==> src/rtl/uart_tx_switch_pkg.sv <==
// Shared types and defaults for the glitch-free UART TX source selector.
`ifndef UART_BAUD_PERIOD
`define UART_BAUD_PERIOD 16
`endif

package uart_tx_switch_pkg;

    typedef enum logic [1:0] {
        LOCKED  = 2'd0,
        PENDING = 2'd1,
        COMMIT  = 2'd2
    } sw_state_e;

    localparam int unsigned IDLE_BITS_DEFAULT   = 11;
    localparam int unsigned BAUD_PERIOD_DEFAULT = `UART_BAUD_PERIOD;

    // Select width for n sources, never narrower than one bit.
    function automatic int unsigned sel_width(input int unsigned n);
        return (n > 1) ? 32'($clog2(n)) : 32'd1;
    endfunction

endpackage

==> src/rtl/uart_tx_switch_line_idle_timer.sv <==
// Saturating quiet-window counter; done_c flags the cycle that completes the window.
module line_idle_timer #(
    parameter int unsigned WINDOW = 12
) (
    input  logic clk,
    input  logic reset_n,
    input  logic clear,
    input  logic enable,
    output logic done_c
);

    localparam int unsigned CNT_W = $clog2(WINDOW + 1);

    logic [CNT_W-1:0] count;

    // Fires combinationally on the quiet cycle that brings the count to WINDOW.
    assign done_c = enable && !clear && (count >= CNT_W'(WINDOW - 1));

    always_ff @(posedge clk or negedge reset_n) begin
        if (!reset_n) begin
            count <= '0;
        end else if (clear) begin
            count <= '0;
        end else if (enable && (count != CNT_W'(WINDOW))) begin
            count <= count + CNT_W'(1);
        end
    end

endmodule

==> src/rtl/uart_tx_switch.sv <==
// Glitch-free TX source selector: switches only after current and requested lines stay idle.
module uart_tx_switch
    import uart_tx_switch_pkg::*;
#(
    parameter int unsigned NUM_SRC     = 2,
    parameter int unsigned BAUD_PERIOD = BAUD_PERIOD_DEFAULT,
    parameter int unsigned IDLE_BITS   = IDLE_BITS_DEFAULT,
    parameter int unsigned RESET_SEL   = 0,
    parameter int unsigned SEL_W       = sel_width(NUM_SRC)
) (
    input  logic               clk,
    input  logic               reset_n,
    input  logic [NUM_SRC-1:0] tx_in,
    input  logic [SEL_W-1:0]   sel_req,
    input  logic               force_switch,
    output logic               TXD,
    output logic [SEL_W-1:0]   active_sel,
    output logic               switch_pending,
    output logic               switch_done
);

    localparam int unsigned WINDOW = IDLE_BITS * BAUD_PERIOD;

    sw_state_e        state, state_nxt;
    logic [SEL_W-1:0] target, target_nxt, active_nxt;
    logic             req_other_c, retarget_c, quiet_c, tmr_clear_c, tmr_done_c;

    // Out-of-range requests behave as a request for the current source.
    assign req_other_c = (32'(sel_req) < NUM_SRC) && (sel_req != active_sel);
    assign retarget_c  = (sel_req != target);
    assign quiet_c     = tx_in[active_sel] & tx_in[target];
    assign tmr_clear_c = (state != PENDING) || !quiet_c || retarget_c;

    line_idle_timer #(
        .WINDOW (WINDOW)
    ) u_idle_timer (
        .clk     (clk),
        .reset_n (reset_n),
        .clear   (tmr_clear_c),
        .enable  (quiet_c),
        .done_c  (tmr_done_c)
    );

    // Next-state and select bookkeeping.
    always_comb begin
        state_nxt  = state;
        target_nxt = target;
        active_nxt = active_sel;
        unique case (state)
            LOCKED: begin
                if (req_other_c) begin
                    state_nxt  = PENDING;
                    target_nxt = sel_req;
                end
            end
            PENDING: begin
                if (!req_other_c) begin
                    state_nxt = LOCKED;
                end else if (retarget_c) begin
                    target_nxt = sel_req;
                end else if (force_switch || tmr_done_c) begin
                    state_nxt = COMMIT;
                end
            end
            COMMIT: begin
                active_nxt = target;
                state_nxt  = LOCKED;
            end
            default: state_nxt = LOCKED;
        endcase
    end

    always_ff @(posedge clk or negedge reset_n) begin
        if (!reset_n) begin
            state          <= LOCKED;
            target         <= SEL_W'(RESET_SEL);
            active_sel     <= SEL_W'(RESET_SEL);
            TXD            <= 1'b1;
            switch_pending <= 1'b0;
            switch_done    <= 1'b0;
        end else begin
            state          <= state_nxt;
            target         <= target_nxt;
            active_sel     <= active_nxt;
            TXD            <= tx_in[active_sel];
            switch_pending <= (state_nxt == PENDING);
            switch_done    <= (state_nxt == COMMIT);
        end
    end

endmodule

==> config.mk <==
export PLATFORM = asap7
export DESIGN_NAME = uart_tx_switch
export DESIGN_NICKNAME = d
export VERILOG_FILES = /design/src/rtl/uart_tx_switch_pkg.sv /design/src/rtl/uart_tx_switch_line_idle_timer.sv /design/src/rtl/uart_tx_switch.sv
export SDC_FILE = /design/constraint.sdc
export NUM_CORES = 1
export LEC_CHECK = 0
export BUFFER_PORTS_ARGS = -buffer_cell BUFx2_ASAP7_75t_R
export CELL_PAD_IN_SITES_DETAIL_PLACEMENT = 1
export CELL_PAD_IN_SITES_GLOBAL_PLACEMENT = 2
export CORE_UTILIZATION = 37
export CORNER = TC
export DETAILED_ROUTE_END_ITERATION = 12
export GPL_ROUTABILITY_DRIVEN = 0
export PLACE_DENSITY = 0.8
export SLEW_MARGIN = 20
export SYNTH_ARGS = -nofsm -noshare
export SYNTH_HDL_FRONTEND = slang
export SYNTH_HIERARCHICAL = 1
export SYNTH_MINIMUM_KEEP_SIZE = 0
export SYNTH_SLANG_ARGS = --single-unit
==> constraint.sdc <==
# times in ps, capacitances in fF
create_clock -name clk -period 340 [get_ports clk]
set_input_delay 17 -clock clk [delete_from_list [all_inputs] [get_ports clk]]
set_output_delay 17 -clock clk [all_outputs]
set_load 0.5 [all_outputs]
# == Word-level counts from Yosys, hierarchy flattened ==
# Index checks and enable logic that the tools add are counted.
# totals
ff_bits,15
wordCells,50
# classes
n_addsub,1
bitwise_logic,1
mux,15
order_cmp,3
n_reduce_logical,12
eq_ne,11
# ops
op,n
8-bit 2-to-1 mux,2
8-bit by 1-bit adder with 8-bit output (second input constant),1
8-bit >= comparator (second input constant),1
2-bit 2-to-1 mux,4
8-bit inequality test (second input constant),1
1-bit 2-to-1 mux,7
2-bit inequality test (second input constant),3
2-bit by 1-bit equality test with 1-bit output (second input constant),2
2-bit equality test (second input constant),2
1-bit by 2-bit < comparator with 1-bit output (second input constant),2
2-bit one-hot mux with 2 select lines,1
4-bit AND reduction,1
2-bit nonzero test,2
1-bit logical AND,3
1-bit logical OR,3
1-bit zero test,2
2-bit zero test,1
1-bit inequality test,2
2-bit by 1-bit inequality test with 1-bit output (second input constant),1
1-bit one-hot mux with 2 select lines,1
1-bit bitwise AND,1

# == Logic depth before layout (Yosys ltp) ==
# Gate-level depths: netlist of run 1.
# depth
word_depth,15
mapped_depth,8
mapped_depth_nobuf,8

# == By module ==
# The synthesis of run 1 kept the hierarchy.
# by_module_without_submodules
mod,seq_area_each_um2,area_each_um2,cells_each,n_inst
line_idle_timer,3.033,6.284,41,1
uart_tx_switch,1.895,4.389,33,1

# == Worst setup path before layout of run 1 ==
# No wires, ideal clock.
# synth_path
kind,register -> register
start,reg target
end,reg switch_done
period_less_slack_ps,305.7
setup_ps,20.7
path_stages_with_launch,9
t_required_ps,319.3
t_arrival_ps,285.0
path_slack_ps,34.3
cell_sequence,DFFASRHQNx1 -> XNOR2x1 -> OR3x1 -> AO21x2 -> INVx1 -> AND4x1 -> NOR2x2 -> OR3x1 -> NOR2x1
# synth_via
elab_chain_cells,15
word_cells_on_any_way,16
# synth_lines
element,line,rtl
"start, declared",uart_tx_switch.sv:25,"logic [SEL_W-1:0] target, target_nxt, active_nxt;"
"start signal, assigned",uart_tx_switch.sv:76,target <= SEL_W'(RESET_SEL);
"start signal, assigned",uart_tx_switch.sv:83,target <= target_nxt;
1-bit 2-to-1 mux (not written as such) (2 in a row),uart_tx_switch.sv:31,assign quiet_c = tx_in[active_sel] & tx_in[target];
1-bit bitwise AND,uart_tx_switch.sv:31,
1-bit zero test,uart_tx_switch.sv:32,assign tmr_clear_c = (state != PENDING) || !quiet_c || retarget_c;
1-bit logical OR,uart_tx_switch.sv:32,
1-bit logical OR (*),uart_tx_switch.sv:32,
via tmr_clear_c,uart_tx_switch.sv:26,"logic req_other_c, retarget_c, quiet_c, tmr_clear_c, tmr_done_c;"
1-bit zero test (*),uart_tx_switch_line_idle_timer.sv:17,assign done_c = enable && !clear && (count >= CNT_W'(WINDOW - 1));
1-bit logical AND (*) (2 in a row),uart_tx_switch_line_idle_timer.sv:17,
via tmr_done_c,uart_tx_switch.sv:26,
1-bit logical OR (*),uart_tx_switch.sv:61,end else if (force_switch || tmr_done_c) begin
2-bit 2-to-1 mux (*),uart_tx_switch.sv:61,
2-bit 2-to-1 mux (*),uart_tx_switch.sv:59,end else if (retarget_c) begin
2-bit 2-to-1 mux (*),uart_tx_switch.sv:57,if (!req_other_c) begin
2-bit one-hot mux with 2 select lines (*),uart_tx_switch.sv:49,unique case (state)
via state_nxt[1],uart_tx_switch.sv:24,"sw_state_e state, state_nxt;"
2-bit equality test (*),uart_tx_switch.sv:87,switch_done <= (state_nxt == COMMIT);
"end signal, assigned",uart_tx_switch.sv:87,
"end, declared",uart_tx_switch.sv:19,output logic switch_done
# Mark *: on every way through the listed nets, which the timed path passes. The rest lies on a longest branch. The select of a mux whose other input is x is not followed.
# A chain may end at the register's enable or synchronous reset.

# == Worst setup path after layout of run 1 ==
# layout_path
start,reg u_idle_timer.count[2]
end,reg switch_done
# layout_via
elab_chain_cells,8
# layout_lines
element,line,rtl
"start, declared",uart_tx_switch_line_idle_timer.sv:14,logic [CNT_W-1:0] count;
"start signal, assigned",uart_tx_switch_line_idle_timer.sv:25,count <= count + CNT_W'(1);
8-bit >= comparator,uart_tx_switch_line_idle_timer.sv:17,
1-bit logical AND,uart_tx_switch_line_idle_timer.sv:17,
via tmr_done_c,uart_tx_switch.sv:26,
1-bit logical OR,uart_tx_switch.sv:61,
2-bit 2-to-1 mux,uart_tx_switch.sv:61,
2-bit 2-to-1 mux,uart_tx_switch.sv:59,
2-bit 2-to-1 mux,uart_tx_switch.sv:57,
2-bit one-hot mux with 2 select lines,uart_tx_switch.sv:49,
via state_nxt[1],uart_tx_switch.sv:24,
2-bit equality test,uart_tx_switch.sv:87,
# The timed path passes the listed nets, and every way through them passes these cells.

==> results of run 1 <==
==> tightest hold or removal path, delay by kind of cell <==
family                 cells  cell delay, ps
buffers and inverters      3              65
==> state kept, by name, indices dropped and copies added (netlist names) <==
register,flops
switch_pending,1
TXD,1
u_idle_timer/count,8
active_sel,1
target,1
switch_done,1
==> cells in the final DEF, fill, tap and decap left out, types with 3 or more instances in the layout <==
cell / count
AND2x2: 3
NOR2x1: 3
OAI21x1: 5
AND3x1: 6
TIEHIx1: 13
NAND2x1: 5
OR3x1: 5
AO21x1: 5
INVx2: 3
DFFASRHQNx1: 13
BUFx2: 16
INVx1: 6
==> per-layer routing <==
metal / vias to the layer above / global-route usage / wire [um]
M4: 10 / 0.0184 / 10
M1: 289 / - / -
M7: - / 0 / 0
M2: 419 / 0.117 / 79
M6: 0 / 0 / 0
M5: 0 / 0.0237 / 9
M3: 23 / 0.0937 / 90
==> kinds of logic after synthesis <==
logic type,Yosys count,share of synthesized area
flops,13,0.462
xor+xnor,4,0.0628
compound gates,15,0.146
other cells,2,0.00820
buf+inv,10,0.0546
simple gates,30,0.266
==> Yosys cell counts (all sizes together) <==
master,instances,area (um^2)
TIEHI,2,0.0875
INV,9,0.437
OR5,1,0.117
OAI21,5,0.583
AND3,7,0.627
XOR2,1,0.160
NOR2,4,0.408
AND2,4,0.408
OR4,2,0.204
DFFASRHQN,13,4.93
AND4,2,0.204
AO21,6,0.539
OR3,5,0.437
NAND2,5,0.437
OA21,2,0.204
AOI21,1,0.117
XNOR2,3,0.510
OA211,1,0.117
BUF,1,0.146
==> final cells by class <==
type,count,share of cell area
tap,38,0.0823
clock buffer,4,0.0217
timing repair buffer,14,0.0780
multi-input combinational,49,0.377
tie,13,0.0423
sequential,13,0.366
inverter,9,0.0325
==> power by group <==
group	total (mW)	switching, mW	internal, mW
registers	0.0545	0.0112	0.0433
logic	0.0609	0.0298	0.0311
clock network	0.0269	0.0149	0.0119
==> worst max path at each step <==
stage | start | endpoint | slack (ps) | depth (start not counted)
2_1_floorplan | target$_DFFE_PN0P_ | switch_done$_DFF_PN0_ | 34 | 8
3_3_place_gp | target$_DFFE_PN0P_ | switch_done$_DFF_PN0_ | 49 | 8
3_5_place_dp | target$_DFFE_PN0P_ | switch_done$_DFF_PN0_ | 48 | 8
4_1_cts | u_idle_timer/count[2]$_DFFE_PN0P_ | switch_done$_DFF_PN0_ | 45 | 7
5_1_grt | u_idle_timer/count[2]$_DFFE_PN0P_ | switch_done$_DFF_PN0_ | 36 | 7
6_report | u_idle_timer/count[2]$_DFFE_PN0P_ | switch_done$_DFF_PN0_ | 44 | 7
==> reports/results.ini, run 1 <==
[status]
status = finished clean

[timing]
finalCritPeriodShare = 0.871
fmax_ghz = 3.38
setup_viol = 0
min_period_ps = 296
tightest_slew_ps = 66.6
hold_slack_ps = 4.50
hold_viol_final = 0
tns_ps = 0
drv_slew = 0
slew_headroom = 0.792
timing.final.ws_setup_ps = 44.0
clock_skew_ps = 2.94
rsz0062_at_grt = false

[layout]
seq_area_um2 = 4.93
drive_gt1_frac = 0.324
fillers = 191
multiInputGateArea_um2 = 5.07
final_area_um2 = 13.5
area_growth_syn_to_layout_pct = 26.1
fin_nets = 109
post-route-util = 0.496
num_antenna_cells = 0
layout.cells.non_filler = 140

[global_routing]
grt_overflow = 0
grt_pass1_vias = 717
grt_max_degree = 14
grtUsageTotal = 0.0511
grt_pass1_wl_um = 326

[yosys]
synthDistinctLibCells = 25
synthCells = 74
ys_seq_area_frac = 0.462
ys_warn_count = 33
avgSynthCellArea_um2 = 0.144
syn_area_um2 = 10.7
synth-seq-cells = 13

[cts]
clock_latency_ps = 42
cts_buffers = 3
clock_sinks = 13
post_cts_resized = 0
root_buffer = BUFx2
cts_setup_buffers = 0
htreeDepth = 1
clk_pin_slew_ps = 25
cts_buffer_depth = 2
cts_tree = built
cts_hold_buf = 3

[placed_design]
pre_cts_slack_ps = 48.3
postPlaceCellArea_um2 = 12.9
dp.cells = 133
dp_hpwl_um = 146
io_buffers = 9

[worst_setup_path]
r2r-end = switch_done$_DFF_PN0_
worst_ep_required_time_ps = 365
rr_startpoint = u_idle_timer/count[2]$_DFFE_PN0P_
path_cells = OR4x1 -> AO21x1 -> NAND2x1 -> AND4x1 -> NOR2x2 -> OR3x1 -> NOR2x1
reg2reg_setup_slack_ps = 44
critPathBufInv = 0
startpoint_type = flop
reg2reg_depth = 7
critical-path-top-delay-family = simple AND/OR/NAND/NOR gates
critPathMaxStageDelay_ps = 78
worstPathArrival_ps = 321
critPathSlowestCell = DFFASRHQNx1
endpoint_kind = flop
criticalPathCategory = flop to flop
crit_fanout = 6

[floorplanning]
ios = 10
initial_core_util = 0.393
core_um2 = 27.1
die-area_um2 = 54.3
num_rows = 19
die_h_um = 7.37
die_w_um = 7.37

[drt]
num_vias = 741
wl_per_cell_um = 1.36
finalWirelength_um = 191
drt_iter0_markers = 16
ant_nets = 0
via_per_inst = 5.29
drc = 0
dr.pass1.iters = 3

[power]
p_per_area_mw_per_mm2 = 10600
p_total_mw = 0.142
p_leak_nw = 8.59
irDropWorstVdd_uv = 5780

[hold_path]
hp-class = input pin to asynchronous set/reset pin

[run]
maxCapViolations = 0

Note: power is estimated with default switching activity, not from simulation.
==> run 2, diff against run 1 <==
--- a/config.mk
+++ b/config.mk
@@ -5,6 +5,7 @@
 export SDC_FILE = /design/constraint.sdc
 export NUM_CORES = 1
 export LEC_CHECK = 0
+export ABC_AREA = 1
 export BUFFER_PORTS_ARGS = -buffer_cell BUFx2_ASAP7_75t_R
 export CELL_PAD_IN_SITES_DETAIL_PLACEMENT = 1
 export CELL_PAD_IN_SITES_GLOBAL_PLACEMENT = 2
@@ -12,7 +13,7 @@
 export CORNER = TC
 export DETAILED_ROUTE_END_ITERATION = 12
 export GPL_ROUTABILITY_DRIVEN = 0
-export PLACE_DENSITY = 0.8
+export PLACE_DENSITY = 0.81
 export SLEW_MARGIN = 20
 export SYNTH_ARGS = -nofsm -noshare
 export SYNTH_HDL_FRONTEND = slang
==> run 2 against run 1 <==
Effect of this change:
- critical path depth rose by 3
- critical endpoint unchanged
- sequential share of layout area fell by 5.6 points
- final cell count rose by 21%
- via count rose by 14%
- combinational power rose by 3.4%
- highest routed layer unchanged
==> reports/results.ini, run 2 <==
[cts]
cts_buffers = 3  ; unchanged
clock_sinks = 13  ; unchanged
cts_tree = built
cts_setup_buffers = 0  ; unchanged
clock_latency_ps = 43  ; about the same
htreeDepth = 1  ; unchanged
post_cts_resized = 0  ; unchanged
root_buffer = BUFx2
cts_buffer_depth = 2  ; unchanged
clk_pin_slew_ps = 26  ; about the same

[yosys]
ys_seq_area_frac = 0.381  ; -0.0803
synth-seq-cells = 13  ; unchanged
synthCells = 100  ; +35%
synth_commonest_cells = NAND2x1, DFFASRHQNx1, INVx1
syn_area_um2 = 12.9  ; +21%
netlist.area_leader.share = 0.381  ; -0.0803
yosysTopAreaCell = DFFASRHQNx1
avgSynthCellArea_um2 = 0.129  ; -10%
synthFlopType = DFFASRHQNx1
ys_warn_count = 33  ; unchanged
synthDistinctLibCells = 22  ; -12%
yosysMostFrequentCell = NAND2x1
ys_async_sr_fraction = 1.00  ; unchanged
synth.area.top_cells = DFFASRHQNx1, NAND2x1, OAI21x1, NOR2x1, NOR2x2

[floorplanning]
die_h_um = 7.91  ; +7.3%
num_rows = 21  ; +2
die_w_um = 7.91  ; +7.3%
initial_core_util = 0.391  ; -0.00248
ios = 10  ; unchanged
die-area_um2 = 62.5  ; +15%
core_um2 = 33.1  ; +22%

[power]
p_leak_nw = 10.3  ; +20%
p_per_area_mw_per_mm2 = 9010  ; -15%
irDropWorstVdd_uv = 4730  ; -18%

[timing]
slew_headroom = 0.719  ; -0.0729
rsz0062_at_grt = false
timing.final.ws_setup_ps = 62.7  ; +18.8 ps
hold_slack_ps = 2.61  ; -1.89 ps
setup_viol = 0  ; unchanged
tns_ps = 0  ; unchanged
min_period_ps = 277  ; -18.8 ps
finalCritPeriodShare = 0.815  ; -0.0552
fmax_ghz = 3.61  ; +6.8%
drv_slew = 0  ; unchanged
tightest_slew_ps = 89.9  ; +23.3 ps
hold_viol_final = 0  ; unchanged
clock_skew_ps = 3.68  ; +0.745 ps

[layout]
area_growth_syn_to_layout_pct = 22.9
drive_gt1_frac = 0.281  ; -0.0423
mostFrequentLayoutCells = NAND2x1, BUFx2, DFFASRHQNx1, TIEHIx1, INVx1
fillers = 248  ; +30%
layout.cells.non_filler = 170  ; +21%
fin_nets = 135  ; +24%
seq_area_um2 = 4.93  ; unchanged
regMostFlops = u_idle_timer/count
num_antenna_cells = 0  ; unchanged
final_common_cell = NAND2x1
final_area_um2 = 15.9  ; +18%
multiInputGateArea_um2 = 6.97  ; +37%
largest_register_ffs = 8  ; unchanged

[placed_design]
io_buffers = 9  ; unchanged
dp.cells = 162  ; +22%
pre_cts_slack_ps = 62.2  ; +13.8 ps
dp_hpwl_um = 181  ; +24%
postPlaceCellArea_um2 = 15.3  ; +18%

[drt]
drc = 0  ; unchanged
drt_iter0_markers = 9  ; -7
num_vias = 845  ; +14%
highest_layer = M5
ant_nets = 0  ; unchanged
route.m3.wl_um = 111  ; +23%
wl_per_cell_um = 1.29  ; -5.1%
m2_length_um = 85  ; +7.6%
dr.pass1.iters = 2  ; -1
via_per_inst = 4.97  ; -6.1%
route.m4.wl_um = 10  ; unchanged
finalWirelength_um = 220  ; +15%

[worst_setup_path]
worstPathArrival_ps = 305  ; -16 ps
startpoint_type = flop
endpoint_kind = flop
crit_fanout = 5  ; -1
criticalPathCategory = flop to flop
worst_ep_required_time_ps = 368  ; +3 ps

[global_routing]
grt_pass1_vias = 868  ; +21%
grt_max_degree = 14  ; unchanged
grt_pass1_wl_um = 381  ; +17%
grt_overflow = 0  ; unchanged
grtUsageTotal = 0.0503  ; -0.000810

[run]
maxCapViolations = 0  ; unchanged

[status]
status = finished clean

[hold_path]
hp-class = input pin to asynchronous set/reset pin

-- run 2: cell types whose count changed after synthesis, sizes merged, moves of 3 or more --
cell   previous run  this run
OR3               5         2
AO21              6         3
AND3              7         4
NOR2              4        13
OAI21             5        10
NAND2             5        20
INV               9        17
-- run 2: cell type report --
cell class,count,area share
tie,13,0.0358
tap,42,0.0771
multi-input combinational,67,0.439
timing repair buffer,14,0.0652
inverter,17,0.0542
sequential,13,0.310
clock buffer,4,0.0184
-- run 2: stage by stage --
stage | util | total power [mW]
2_1_floorplan | - | 0.101
3_3_place_gp | 0.463 | 0.115
3_5_place_dp | 0.463 | 0.116
4_1_cts | 0.480 | 0.145
5_1_grt | 0.480 | 0.150
6_report | 0.480 | 0.143
-- run 2: worst paths after layout --
kind / startpoint / to / slack, ps / depth (start not counted)
min: reset_n / u_idle_timer/count[2]$_DFFE_PN0P_ / 3 / 3
max: active_sel$_DFFE_PN0P_ / switch_done$_DFF_PN0_ / 63 / 10
min reg2reg: u_idle_timer/count[4]$_DFFE_PN0P_ / u_idle_timer/count[4]$_DFFE_PN0P_ / 69 / 1
max in group asynchronous: reset_n / TXD$_DFF_PN1_ / 295 / 3
min in group clk: force_switch / switch_pending$_DFF_PN0_ / 11 / 4
max reg2reg: active_sel$_DFFE_PN0P_ / switch_done$_DFF_PN0_ / 63 / 10
-- run 2: cell families (layout without fill, tap and decap cells) --
kind of cell           after synthesis  in the layout  share of synthesized area
AND/OR/NAND/NOR                     47             47                      0.361
AO/OA/AOI/OAI                       19             19                      0.165
buffers and inverters               18             35                     0.0722
flip-flops                          13             13                      0.381
other                                2             13                    0.00677
XOR/XNOR                             1              1                     0.0135
-- run 2: per-layer routing --
layer  global-route usage  vias to the layer above
M1                      -                      348
M7                      0                        -
M5                 0.0193                        0
M3                  0.104                       25
M2                  0.106                      458
M4                 0.0165                       14
M6                      0                        0
-- run 2: worst max-delay path, cell delays in order (launching register included) --
cell and delay (ps):
DFFASRHQNx1 87, INVx6 19, NAND2x2 12, AOI22x1 34, NAND2x2 12, INVx1 15
NAND2x1 12, AOI21x1 15, OAI21x1 12, NOR2x1 18, AND2x2 24
-- run 2: what timing repair did --
item / in CTS / in global routing
setup endpoints to repair: 0 / 0
hold buffers: 4 / 0
hold endpoints to repair: 14 / 0
-- run 2: power by group --
| group | internal, mW | total, mW | leakage (nW) | switching, mW |
|---|---|---|---|---|
| logic | 0.0237 | 0.0630 | 8.05 | 0.0394 |
| clock network | 0.0120 | 0.0272 | 0.273 | 0.0153 |
| registers | 0.0415 | 0.0528 | 1.96 | 0.0113 |
==> run 3, diff against run 2 <==
==> constraint.sdc (replaced) <==
# times in ps, capacitances in fF
create_clock -name clk -period 260 [get_ports clk]
set_input_delay 13 -clock clk [delete_from_list [all_inputs] [get_ports clk]]
set_output_delay 13 -clock clk [all_outputs]
set_load 0.5 [all_outputs]
==> run 3 against run 2 <==
Effect of this change:
- final cell count rose by 8.8%
- clock-buffer cell count unchanged
- non-clock buffer count rose by 15
- the flow now finishes with violations (negative setup slack)
- largest cell class unchanged
- clock skew down 1.0 ps
- core utilization is 4.2 points higher
==> reports/results.ini, run 3 (synthesis gave the netlist of run 2 again) <==
[floorplanning]
core_um2 = 33.1  ; unchanged
ios = 10  ; unchanged
die-area_um2 = 62.5  ; unchanged
initial_core_util = 0.391  ; unchanged
die_h_um = 7.91  ; unchanged
num_rows = 21  ; unchanged
die_w_um = 7.91  ; unchanged

[power]
p_sw_frac = 0.424  ; -0.0368
pwr-share-clk = 0.163  ; -0.027
p_switching_mw = 0.0910  ; +38%
irDropWorstVdd_uv = 7020  ; +48%
internal_power_mw = 0.124  ; +60%
power_frac_comb = 0.533  ; +0.092
p_per_area_mw_per_mm2 = 12400  ; +38%
p_leak_nw = 12.9  ; +25%
pwr-share-seq = 0.304  ; -0.065

[global_routing]
grt_pass1_vias = 935  ; +7.7%
grtUsageTotal = 0.0532  ; +0.00291
grt_max_degree = 14  ; unchanged
grt_overflow = 0  ; unchanged
grt_pass1_wl_um = 393  ; +3.1%

[cts]
htreeDepth = 1  ; unchanged
root_buffer = BUFx2
clock_sinks = 13  ; unchanged
clock_latency_ps = 42  ; about the same
cts_tree = built
clk_pin_slew_ps = 24  ; -2 ps
cts_buffers = 3  ; unchanged
cts_buffer_depth = 2  ; unchanged
post_cts_resized = 0  ; unchanged

[timing]
drv_slew = 0  ; unchanged
tightest_slew_ps = 60.8  ; -29.1 ps
min_period_ps = 263  ; -14.5 ps
clock_skew_ps = 2.65  ; -1.04 ps
fmax_ghz = 3.81  ; +5.5%
hold_slack_ps = 3.08  ; +0.472 ps
timing.final.ws_setup_ps = -2.74  ; -65.5 ps
finalCritPeriodShare = 1.01  ; +0.195
slew_headroom = 0.810  ; +0.0909
hold_viol_final = 0  ; unchanged
rsz0062_at_grt = true
setup_viol = 2  ; +2

[hold_path]
hp-class = input pin to flop
min_path_cells = 4

[worst_setup_path]
worst_ep_required_time_ps = 285  ; -83 ps
critPathSlowestCell = DFFASRHQNx1
crit_fanout = 5  ; unchanged
path_depth = 6  ; -4
path_cells = NAND2x1 -> AOI22x1 -> AND3x1 -> NAND2x1 -> OR2x2 -> AND3x1
critPathMaxStageDelay_ps = 84  ; -3 ps
worstPathArrival_ps = 288  ; -17 ps
reg2reg_depth = 6  ; -4
endpoint_kind = flop
startpoint_type = flop
critical-path-top-delay-family = simple AND/OR/NAND/NOR gates
critPathBufInv = 0  ; -2
criticalPathCategory = flop to flop

[drt]
finalWirelength_um = 228  ; +3.6%
via_per_inst = 5.04  ; +1.5%
ant_nets = 0  ; unchanged
drc = 0  ; unchanged
wl_per_cell_um = 1.23  ; -4.8%
drt_iter0_markers = 13  ; +4
num_vias = 933  ; +10%
dr.pass1.iters = 2  ; unchanged

[run]
maxCapViolations = 0  ; unchanged

[status]
failed_checks = negative setup slack
status = finished, violations left

[layout]
drive_gt1_frac = 0.364  ; +0.0824
regMostFlops = u_idle_timer/count
largest_register_ffs = 8  ; unchanged
fillers = 249  ; +0.40%
seq_area_um2 = 4.93  ; unchanged
multiInputGateArea_um2 = 6.97  ; unchanged
layout.cells.non_filler = 185  ; +8.8%
fin_nets = 150  ; +11%
mostFrequentLayoutCells = NAND2x1, BUFx2, BUFx3
final_common_cell = NAND2x1
area_growth_syn_to_layout_pct = 33.7
num_antenna_cells = 0  ; unchanged

[placed_design]
dp_hpwl_um = 188  ; +3.7%
io_buffers = 9  ; unchanged
dp.cells = 173  ; +6.8%

[run 3: changes by cell type in the layout (fill, tap and decap cells not counted)]
cell / previous run / this run
BUFx2: 17 / 16
BUFx6f: 0 / 1
BUFx3: 1 / 16
INVx2: 3 / 4
INVx1: 13 / 12
[run 3: final timing paths]
path	from	slack, ps	to
worst min register to register	u_idle_timer/count[4]$_DFFE_PN0P_	68	u_idle_timer/count[4]$_DFFE_PN0P_
max in group asynchronous	reset_n	202	TXD$_DFF_PN1_
worst min-delay path	force_switch	3	switch_pending$_DFF_PN0_
min in group asynchronous	reset_n	18	target$_DFFE_PN0P_
worst max-delay path	active_sel$_DFFE_PN0P_	-3	u_idle_timer/count[3]$_DFFE_PN0P_
worst max register to register	active_sel$_DFFE_PN0P_	-3	u_idle_timer/count[3]$_DFFE_PN0P_
[run 3: worst register-to-register path: cells and delay by family (launching register included)]
kind	cells	stage delay, ps
and+or+nand+nor	5	132
DFF	1	84
AOI/OAI and AO/OA	1	31
[run 3: final cells by class]
| cell class | count | share of cell area |
|---|---|---|
| Multi-Input combinational cell | 67 | 0.403 |
| Sequential cell | 13 | 0.285 |
| Timing Repair Buffer | 29 | 0.140 |
| Tap cell | 42 | 0.0709 |
| Inverter | 17 | 0.0506 |
| Tie cell | 13 | 0.0329 |
| Clock buffer | 4 | 0.0169 |
[run 3: repair_timing]
action / 4_1_cts / 5_1_grt
endpoints found under the hold margin: 13 / 2
gates cloned: 0 / 0
setup endpoints to repair: 4 / 6
setup buffers: 2 / 3
pin swaps: 5 / 2
hold buffers: 2 / 1
[run 3: metrics by stage]
step	power [mW]	worst slack, ps	area [um^2]	setup TNS, ps	utilization
after floorplan	0.134	-20.9	13.5	-41.2	-
after global placement	0.168	1.68	16.3	0	0.494
after detailed placement	0.170	-2.14	16.3	-3.49	0.494
after CTS	0.211	-2.46	16.9	-3.04	0.512
after global routing	0.225	-10.8	17.3	-38.1	0.522
final	0.215	-2.74	17.3	-4.68	0.522
[run 3: power by group through the flow]
stage	registers (mW)	logic (mW)	clock network (mW)
after floorplan	0.0692	0.0649	0
after global placement	0.0665	0.102	0
after detailed placement	0.0668	0.103	0
after CTS	0.0654	0.109	0.0360
after global routing	0.0659	0.121	0.0383
final	0.0653	0.115	0.0349
[run 3: metal layers]
metal	vias to the layer above	global-route usage	wire [um]
M4	13	0.0117	6
M6	0	0	0
M1	379	-	-
M5	0	0.0329	13
M7	-	0	0
M2	523	0.105	88
M3	18	0.111	120
